## src/rtl/bsg_tag_serial_tx.sv

```systemverilog
// Bit-serial transmitter for the bsg_tag link: emits the master-reset preamble after
// reset, then serialises {start, len, data_not_reset, nodeid, payload} LSB first.
module bsg_tag_serial_tx #(
    parameter  int tag_els_p               = 16,
    parameter  int tag_max_payload_width_p = 8,
    parameter  int reset_ones_p            = 32,
    parameter  int reset_zeros_p           = 8,
    parameter  int gap_p                   = 1,
    localparam int lg_els_lp = (tag_els_p > 1) ? $clog2(tag_els_p) : 1,
    localparam int lg_w_lp   = (tag_max_payload_width_p + 1 > 1)
                               ? $clog2(tag_max_payload_width_p + 1) : 1
) (
    input  logic                               clk_i,
    input  logic                               reset_i,
    input  logic                               v_i,
    output logic                               ready_and_o,
    input  logic [lg_els_lp-1:0]               nodeid_i,
    input  logic                               data_not_reset_i,
    input  logic [lg_w_lp-1:0]                 len_i,
    input  logic [tag_max_payload_width_p-1:0] payload_i,
    output logic                               tag_data_o,
    output logic                               tag_en_o,
    output logic                               init_done_o
);

    localparam int hdr_lp       = 1 + lg_w_lp + 1 + lg_els_lp;
    localparam int body_w_lp    = lg_w_lp + 1 + lg_els_lp + tag_max_payload_width_p;
    localparam int frame_max_lp = hdr_lp + tag_max_payload_width_p;
    localparam int max_a_lp     = (frame_max_lp > reset_ones_p) ? frame_max_lp : reset_ones_p;
    localparam int max_b_lp     = (reset_zeros_p > gap_p) ? reset_zeros_p : gap_p;
    localparam int cnt_max_lp   = (max_a_lp > max_b_lp) ? max_a_lp : max_b_lp;
    localparam int cnt_w_lp     = $clog2(cnt_max_lp + 1);

    // State names the bit currently on tag_data_o; cnt_q counts bits already emitted in it.
    typedef enum logic [2:0] {
        S_INIT_ONES,
        S_INIT_ZEROS,
        S_IDLE,
        S_SEND,
        S_GAP
    } state_e;

    state_e                 state_q, state_d;
    logic [cnt_w_lp-1:0]    cnt_q, cnt_d;
    logic [cnt_w_lp-1:0]    frame_len_q, frame_len_d;
    logic [body_w_lp-1:0]   frame_q, frame_d;
    logic                   data_q, data_d;
    logic                   en_q, en_d;
    logic                   init_done_q, init_done_d;
    logic [lg_w_lp-1:0]     len_clamped;

    assign len_clamped = (len_i > lg_w_lp'(tag_max_payload_width_p))
                       ? lg_w_lp'(tag_max_payload_width_p) : len_i;

    always_comb begin
        // NOTE: every output of this block gets a default first so no path infers a latch.
        state_d     = state_q;
        cnt_d       = cnt_q;
        frame_d     = frame_q;
        frame_len_d = frame_len_q;
        data_d      = 1'b0;
        en_d        = 1'b1;
        init_done_d = init_done_q;

        case (state_q)
            S_INIT_ONES: begin
                if (cnt_q == cnt_w_lp'(reset_ones_p)) begin
                    state_d = S_INIT_ZEROS;
                    cnt_d   = cnt_w_lp'(1);
                end else begin
                    data_d = 1'b1;
                    cnt_d  = cnt_q + cnt_w_lp'(1);
                end
            end
            S_INIT_ZEROS: begin
                if (cnt_q == cnt_w_lp'(reset_zeros_p)) begin
                    state_d     = S_IDLE;
                    cnt_d       = '0;
                    init_done_d = 1'b1;
                end else begin
                    cnt_d = cnt_q + cnt_w_lp'(1);
                end
            end
            S_IDLE: begin
                if (v_i) begin
                    state_d     = S_SEND;
                    cnt_d       = cnt_w_lp'(1);
                    data_d      = 1'b1;
                    frame_d     = {payload_i, nodeid_i, data_not_reset_i, len_clamped};
                    frame_len_d = cnt_w_lp'(hdr_lp) + cnt_w_lp'(len_clamped);
                end
            end
            S_SEND: begin
                if (cnt_q == frame_len_q) begin
                    // The idle cycle itself supplies the final gap zero, so back-to-back
                    // frames are separated by exactly gap_p zeros.
                    if (gap_p > 1) begin
                        state_d = S_GAP;
                        cnt_d   = cnt_w_lp'(1);
                    end else begin
                        state_d = S_IDLE;
                        cnt_d   = '0;
                    end
                end else begin
                    data_d  = frame_q[0];
                    frame_d = frame_q >> 1;
                    cnt_d   = cnt_q + cnt_w_lp'(1);
                end
            end
            S_GAP: begin
                if (cnt_q >= cnt_w_lp'(gap_p - 1)) begin
                    state_d = S_IDLE;
                    cnt_d   = '0;
                end else begin
                    cnt_d = cnt_q + cnt_w_lp'(1);
                end
            end
            default: begin
                state_d = S_INIT_ONES;
                cnt_d   = '0;
                en_d    = 1'b0;
            end
        endcase
    end

    // NOTE: the frame shift register is reset along with the control state even though it is
    // reloaded before use; it is small and this keeps every output-visible bit deterministic.
    always_ff @(posedge clk_i or posedge reset_i) begin
        if (reset_i) begin
            state_q     <= S_INIT_ONES;
            cnt_q       <= '0;
            frame_len_q <= '0;
            frame_q     <= '0;
            data_q      <= 1'b0;
            en_q        <= 1'b0;
            init_done_q <= 1'b0;
        end else begin
            // NOTE: non-blocking assignments so every register samples pre-edge values.
            state_q     <= state_d;
            cnt_q       <= cnt_d;
            frame_len_q <= frame_len_d;
            frame_q     <= frame_d;
            data_q      <= data_d;
            en_q        <= en_d;
            init_done_q <= init_done_d;
        end
    end

    assign ready_and_o = (state_q == S_IDLE);
    assign tag_data_o  = data_q;
    assign tag_en_o    = en_q;
    assign init_done_o = init_done_q;

endmodule

```

## config.mk

```make
export PLATFORM = ihp-sg13g2
export DESIGN_NAME = bsg_tag_serial_tx
export DESIGN_NICKNAME = d
export VERILOG_FILES = /design/src/rtl/bsg_tag_serial_tx.sv
export SDC_FILE = /design/constraint.sdc
export NUM_CORES = 1
export LEC_CHECK = 0
export BUFFER_PORTS_ARGS = -buffer_cell sg13g2_buf_2
export CORE_UTILIZATION = 27
export DETAILED_ROUTE_END_ITERATION = 8
export GPL_TIMING_DRIVEN = 0
export HOLD_SLACK_MARGIN = 0.12
export PLACE_DENSITY = 0.52
export SLEW_MARGIN = 20
export SYNTH_ARGS = -nofsm -noshare
export SYNTH_HDL_FRONTEND = slang
export SYNTH_SLANG_ARGS = --single-unit
```

## constraint.sdc

```tcl
create_clock -name clk_i -period 1 [get_ports clk_i]
set_input_delay 0.2 -clock clk_i [delete_from_list [all_inputs] [get_ports clk_i]]
set_output_delay 0.2 -clock clk_i [all_outputs]
set_load 0.02 [all_outputs]
```

==> impl_results.md, run 1 <==
- Crit Path Class: reg -> reg
- Max-fanout violation count: 0
- Metal4 wire length: a little under 30 um
- Starting DRC count in detailed routing: slightly above 60
- Worst skew pair latency: 0.22 ns
- Max-slew violations: 0
- Pleak: ~420 nW
- CTS tree: done
- DP Wirelength: 3.92 mm
- Fin crit share: 114%
- Final TNS setup: -2.51 ns
- Vias/cell: roughly 5.7
- Synth Cell Area: between 2000 and 3000 um2
- Congestion Overflow GR: 0
- Syn_area_per_cell: about 17 um2
- Clock Sinks: 33
- Metal2 WL: about 3.1 mm
- Clock-pin slew on the worst setup and hold paths: roughly 0.040 ns
- ANT cells: 0
- DR pass1 iterations: 4
- Status: finished, violations left
- Final worst setup slack: -0.144 ns
- Tap Cells: 0
- Crit end category: register
- Area Overhead vs Synth: 29.1%
- Initial antenna violation count: 0
- Most frequent cell after synthesis: dfrbpq_1
- Slew @ Worst Pin: 0.266 ns
- Final instance area: ~3700 um2
- PwrDens: approximately 1400 nW/um2
- Arr. time, crit path: between 1 and 1.5 ns
- Inserted Clock Buffers: 9
- Ports: 24
- Htree depth: 3
- Vias in the first global route: between 1k and 1.5k
- Die X: ~140 um
- Antenna Nets Post-Route: 0
- # port buffers: 23
- First-pass GRT wire length: ~9 mm
- Post-Place Worst Slack: -0.564 ns
- Worst path required time: ~1.1 ns
- Syn nets: approximately 190
- Placed inst area: roughly 3200 um2
- MaxCap Viol Count: 0
- Cells after Synth: approximately 170
- GRT Resource Usage Total: ~4.3%
- Clk_skew: between 0.005 and 0.006 ns
- Worst vdd ir: about 12000 uV
- Top cells by count, synth: dfrbpq_1 (33), inv_1 (24), a221oi_1 (17), nor2_1 (17), nand2_1 (15)
- Post-CTS Hold Fix Bufs: 0
- CP startpoint kind: register
- Unrepaired setup endpoints after global routing: yes
- DRC: 0
- Synth Warn #: 1
- CP Max Fanout: 8
- Flops & latches, synth: 33
- Post-synth top flop: dfrbpq_1
- Dpl cells: 200
- Peak Freq: about 900 MHz
- Clock Tree Root: buf_4
- Final Hold Fails: 0
- Total power: a little over 5 mW
- Share of cells above drive strength 1: 29.1%
- Largest cells by area after synthesis: dfrbpq_1 (56%), a221oi_1 (8.5%), inv_1 (4.5%)
- Hold Path Class: in -> reg
- Netlist cell types: 28
- Routability cong.: between 0.4 and 0.5
- Clock Tree Buf Depth: 2
- Most used cell, CP: buf_8
- Area leader, netlist: dfrbpq_1
- Tmin final: approximately 1.1 ns
- Num rows: 26
- Metal3 wire length: approximately 2.6 mm
- CP max stage cell: dfrbpq_2
- DRT Wirelength: roughly 5.7 mm
- Crit-path max cell delay: 0.20 ns
- Setup violators final: 23
- Fin nets: 252
- Synth top area share: a little under three fifths
- Core ar.: approximately 10000 um2
- Non-Filler Instances: approximately 240
- Max_slew headroom: about nine tenths
- Failing checks: negative setup slack
- Vias: roughly 1.3k
- Cell Chain, Critical Path: xor2_1, nor4_2, a21oi_2, buf_8, nor2_2, buf_8, buf_16, a221oi_1
- Die area: 19200 um2
- Die Y: around 140 um
- Sequential share of the synthesized area: between 50 and 60%
- Starting Density: between 20% and 30%
- Largest net degree at the start of global routing: 9
- Drt wl/cell: between 20 and 25 um
## cells in the final DEF, fill, tap and decap left out, drive strengths merged, types with 2 or more instances in the layout
cell type,instances
o21ai,6
xnor2,3
inv,31
and2,4
nor4,2
nor2b,4
xor2,7
nor2,18
nor3,5
nand3,2
nand2b,2
nand2,15
dfrbpq,33
a21o,5
buf,69
a221oi,17
a21oi,8
## critical path: cells and delay by family (launching register included)
family / cells / cell delay, ns
DFF: 1 / 0.20
AOI/OAI and AO/OA: 2 / 0.18
xor gates and xnor gates: 1 / 0.11
buffers and inverters: 3 / 0.27
and+or+nand+nor: 2 / 0.26
## final cells by class
type,instances,area (um2)
Fill cell,652,6370
Timing Repair Buffer,56,606
Sequential cell,33,1630
Buffer,4,61.7
Clock buffer,9,131
Tie cell,1,7.26
Inverter,24,131
Multi-Input combinational cell,103,1120
Clock inverter,7,38.1
## power breakdown
group	total [mW]	internal (mW)	switching (mW)
clock network	0.694	0.351	0.343
registers	2.69	2.52	0.168
logic	1.71	0.937	0.774
## flip-flops by register name, indices dropped and copies added, names as in the netlist
register / cells
cnt_q: 6
frame_len_q: 5
init_done_o: 1
tag_en_o: 1
frame_q: 17
tag_data_o: 1
state_q: 2
## per-layer routing
layer | up-vias | global-route usage (%) | part of all wire (%)
Metal5 | - | 0 | 0
Metal4 | 0 | 0 | 0.51
Metal3 | 6 | 6.95 | 45
Metal2 | 606 | 10.7 | 54
Metal1 | 733 | - | -
## through the flow
| stage | hold slack [ns] | util, % |
|---|---|---|
| 2_1_floorplan | 0.272 | - |
| 3_3_place_gp | 0.277 | 30.8 |
| 3_5_place_dp | 0.278 | 31.5 |
| 4_1_cts | 0.130 | 36.4 |
| 5_1_grt | 0.140 | 36.9 |
| 6_report | 0.134 | 36.9 |
## worst paths after layout
kind,startpoint,endpoint,slack [ns],cells after the start
worst max-delay path,cnt_q[4],frame_q[4],-0.14,8
worst min-delay path,payload_i[7],frame_q[16],0.13,3
worst max register to register,cnt_q[4],frame_q[4],-0.14,8
worst min register to register,init_done_o,init_done_o,0.29,1
max in group asynchronous,reset_i,cnt_q[4],0.34,4
min in group asynchronous,reset_i,frame_q[3],0.36,3
## cell families after synthesis
family                 count (synthesis)  share of synthesized area (%)
flip-flops                            33                           56.0
AND/OR/NAND/NOR                       56                           16.5
AO/OA/AOI/OAI                         37                           15.7
XOR/XNOR                              10                           5.03
buffers and inverters                 29                           6.47
other                                  1                          0.251
## timing repair
action | in CTS | in global routing
endpoints found under the setup margin | 28 | 27
pin swaps | 14 | 14
resized for setup | 29 | 9
setup buffers | 24 | 4
(Power assumes the default switching activity.)
==> run 2: changes to the inputs <==
--- a/config.mk
+++ b/config.mk
@@ -5,12 +5,13 @@
 export SDC_FILE = /design/constraint.sdc
 export NUM_CORES = 1
 export LEC_CHECK = 0
+export ABC_AREA = 1
 export BUFFER_PORTS_ARGS = -buffer_cell sg13g2_buf_2
 export CORE_UTILIZATION = 27
 export DETAILED_ROUTE_END_ITERATION = 8
 export GPL_TIMING_DRIVEN = 0
 export HOLD_SLACK_MARGIN = 0.12
-export PLACE_DENSITY = 0.52
+export PLACE_DENSITY = 0.51
 export SLEW_MARGIN = 20
 export SYNTH_ARGS = -nofsm -noshare
 export SYNTH_HDL_FRONTEND = slang
==> run 2 against run 1 <==
The run still ends with negative setup slack unresolved. Fmax up 1.7%. Combinational power down 95%. Clock power up 0.7%. Area after synthesis up 12%. Worst hold slack better by 0.0061 ns. Sequential share of layout area down 5.0 points. Largest power group unchanged.
==> impl_results.md, run 2 <==
- Syn_area_per_cell: ~16 um2
- Power share of the clock group: between 20% and 30%
- Peak Freq: 889 MHz
- Initial antenna violation count: 0
- Drt wl/cell: ~25 um
- Tap Cells: 0
- Biggest register: frame_q
- ANT cells: 0
- Num rows: 28
- MaxCap Viol Count: 0
- Metal2 WL: roughly 3.7 mm
- Sw Pwr: around 0.39 mW
- Worst path required time: roughly 1.1 ns
- Final Hold Fails: 0
- Synth top area share: about half
- Htree depth: 3
- Slew @ Worst Pin: ~0.24 ns
- P_int: ~2.1 mW
- Core ar.: between 10000 and 15000 um2
- Vias/cell: approximately 5.5
- Die Y: roughly 140 um
- Area leader, netlist: dfrbpq_1
- Top cells by count, synth: nand2_1 (36), dfrbpq_1 (33), nand3_1 (23), nand2_2 (19), inv_1 (15)
- Hold Path Class: in -> reg
- Fin nets: between 200 and 300
- Antenna Nets Post-Route: 0
- Post-Place Worst Slack: -0.615 ns
- Congestion Overflow GR: 0
- CP max stage cell: dfrbpq_2
- Total power: about 2.5 mW
- Largest cells by area after synthesis: dfrbpq_1 (50%), nand2_1 (8.1%), mux2_1 (7.9%)
- Cell Chain, Critical Path: inv_4, nand2_2, nand2_2, nor2_2, nand3_1, nand2_2, buf_1, nand2_2, buf_8, buf_16, nand2_2, nand2_1
- Clock Tree Root: buf_4
- DRC: 0
- Metal3 wire length: ~3.1 mm
- Fin crit share: 112%
- First-pass GRT wire length: 9.97 mm
- Flops & latches, synth: 33
- Largest net degree at the start of global routing: 9
- CP Max Fanout: 8
- Sequential share of the synthesized area: ~50%
- Max-fanout violation count: 0
- Setup violators final: 24
- DR pass1 iterations: 4
- Most frequent cells in the layout: buf_2 (31), nand2_2 (29), nand2_1 (26), dfrbpq_1 (24), nand3_1 (23)
- Ports: 24
- Pleak: about 470 nW
- Share of power burned in combinational logic: 3.3%
- Sw frac: between 10% and 20%
- Crit Path Class: reg -> reg
- CP startpoint kind: register
- Syn nets: 218
- # port buffers: 23
- Largest regs: frame_q x17, cnt_q x6, frame_len_q x5
- CTS tree: done
- Failing checks: negative setup slack
- Max_slew headroom: 90.6%
- Arr. time, crit path: between 1 and 1.5 ns
- GRT Resource Usage Total: about 4.4%
- Clock Tree Buf Depth: 2
- Netlist cell types: 24
- Most used cell, CP: nand2_2
- Sequential Power Share: approximately 69%
- Unrepaired setup endpoints after global routing: yes
- Post-synth top flop: dfrbpq_1
- Share of cells above drive strength 1: around 40%
- Reg area: 1630 um2
- Fillcell total: 787
- Most frequent cell after synthesis: nand2_1
- Largest register FFs: 17
- Clock Sinks: 33
- Synth Warn #: 1
- Worst skew pair latency: approximately 0.23 ns
- Starting DRC count in detailed routing: 108
- Crit end category: register
- Clock-pin slew on the worst setup and hold paths: 0.05 ns
- Status: finished, violations left
- Vias: roughly 1.5k
- Synth Cell Area: approximately 3200 um2
- Clk_skew: just over 0.009 ns
- Cells after Synth: just under 200
- Metal4 wire length: approximately 100 um
- Die area: ~21000 um2
- Worst vdd ir: between 10000 and 15000 uV
- Final worst setup slack: -0.124 ns
- Vias in the first global route: around 1.5k
- Max-slew violations: 0
- Area Overhead vs Synth: 30.7%
- Starting Density: about 28%
- Routability cong.: 0.477
- Footprint of the multi-input gates: approximately 1500 um2
- Inserted Clock Buffers: 9
- Crit-path max cell delay: 0.22 ns
- Most common cell after layout, fill and taps aside: buf_2
- Tmin final: 1.12 ns
- PwrDens: 597 nW/um2
- Die X: approximately 140 um
- DP Wirelength: ~4.6 mm
- DRT Wirelength: slightly below 7 mm
==> run 2: final timing paths <==
path	startpoint	end	slack, ns	depth (start not counted)
min in group asynchronous	reset_i	frame_q[6]	0.39	3
setup reg to reg	cnt_q[1]	frame_q[2]	-0.12	12
hold reg to reg	init_done_o	init_done_o	0.28	1
hold / removal	payload_i[7]	frame_q[16]	0.14	3
setup / recovery	cnt_q[1]	frame_q[2]	-0.12	12
max in group asynchronous	reset_i	init_done_o	0.25	4
==> run 2: cell families after synthesis <==
group / synth area share (%)
simple gates: 27.5
flops: 50.2
buf+inv: 6.31
compound gates: 5.18
mux: 7.88
xor+xnor: 2.70
other cells: 0.225
==> run 2: timing repair <==
| item | 4_1_cts | 5_1_grt |
|---|---|---|
| hold buffers | 0 | 0 |
| setup endpoints to repair | 27 | 28 |
| cloned | 0 | 0 |
| endpoints found under the hold margin | 0 | 0 |
| pin swaps | 19 | 13 |
| resized for setup | 33 | 30 |
| setup buffers | 13 | 10 |
==> run 2: area by class of cell <==
class	instances	share of cell area, %
clock inverter	7	0.905
multi-input combinational	140	34.8
clock buffer	9	3.10
sequential	33	38.8
buffer	6	3.06
timing repair buffer	57	16.5
inverter	18	2.67
tie	1	0.172
==> run 2: critical path: cells and delay by family (launching register included) <==
| family | cells | cell delay [ns] |
|---|---|---|
| and+or+nand+nor | 8 | 0.49 |
| buffers and inverters | 4 | 0.30 |
| DFF | 1 | 0.22 |
==> run 2: through the flow <==
stage                     hold WS, ns  util [%]  area, um2  TNS [ns]  std cells
after floorplan                 0.268         -       3230         0        198
after global placement          0.273      29.8       3430    -14.03        221
after detailed placement        0.275      30.5       3510     -8.97        232
after CTS                       0.131      34.4       3960     -1.18        261
after global routing            0.123      36.5       4210     -3.51        271
final                           0.141      36.5       4210     -1.91        271
==> run 2: power by group through the flow <==
stage | Combinational [mW] | Sequential (mW) | Clock [mW]
4_1_cts | 0.0818 | 1.73 | 0.716
3_3_place_gp | 0.0764 | 1.75 | 0
6_report | 0.0826 | 1.73 | 0.699
5_1_grt | 0.0920 | 1.73 | 0.783
2_1_floorplan | 0.0359 | 1.75 | 0
3_5_place_dp | 0.0813 | 1.75 | 0
==> run 2: routing by layer <==
metal	vias to the layer above	part of all wire [%]	global-route usage, %
Metal2	665	54	10.4
Metal4	0	1.5	0
Metal3	20	45	7.67
Metal1	813	-	-
Metal5	-	0	0
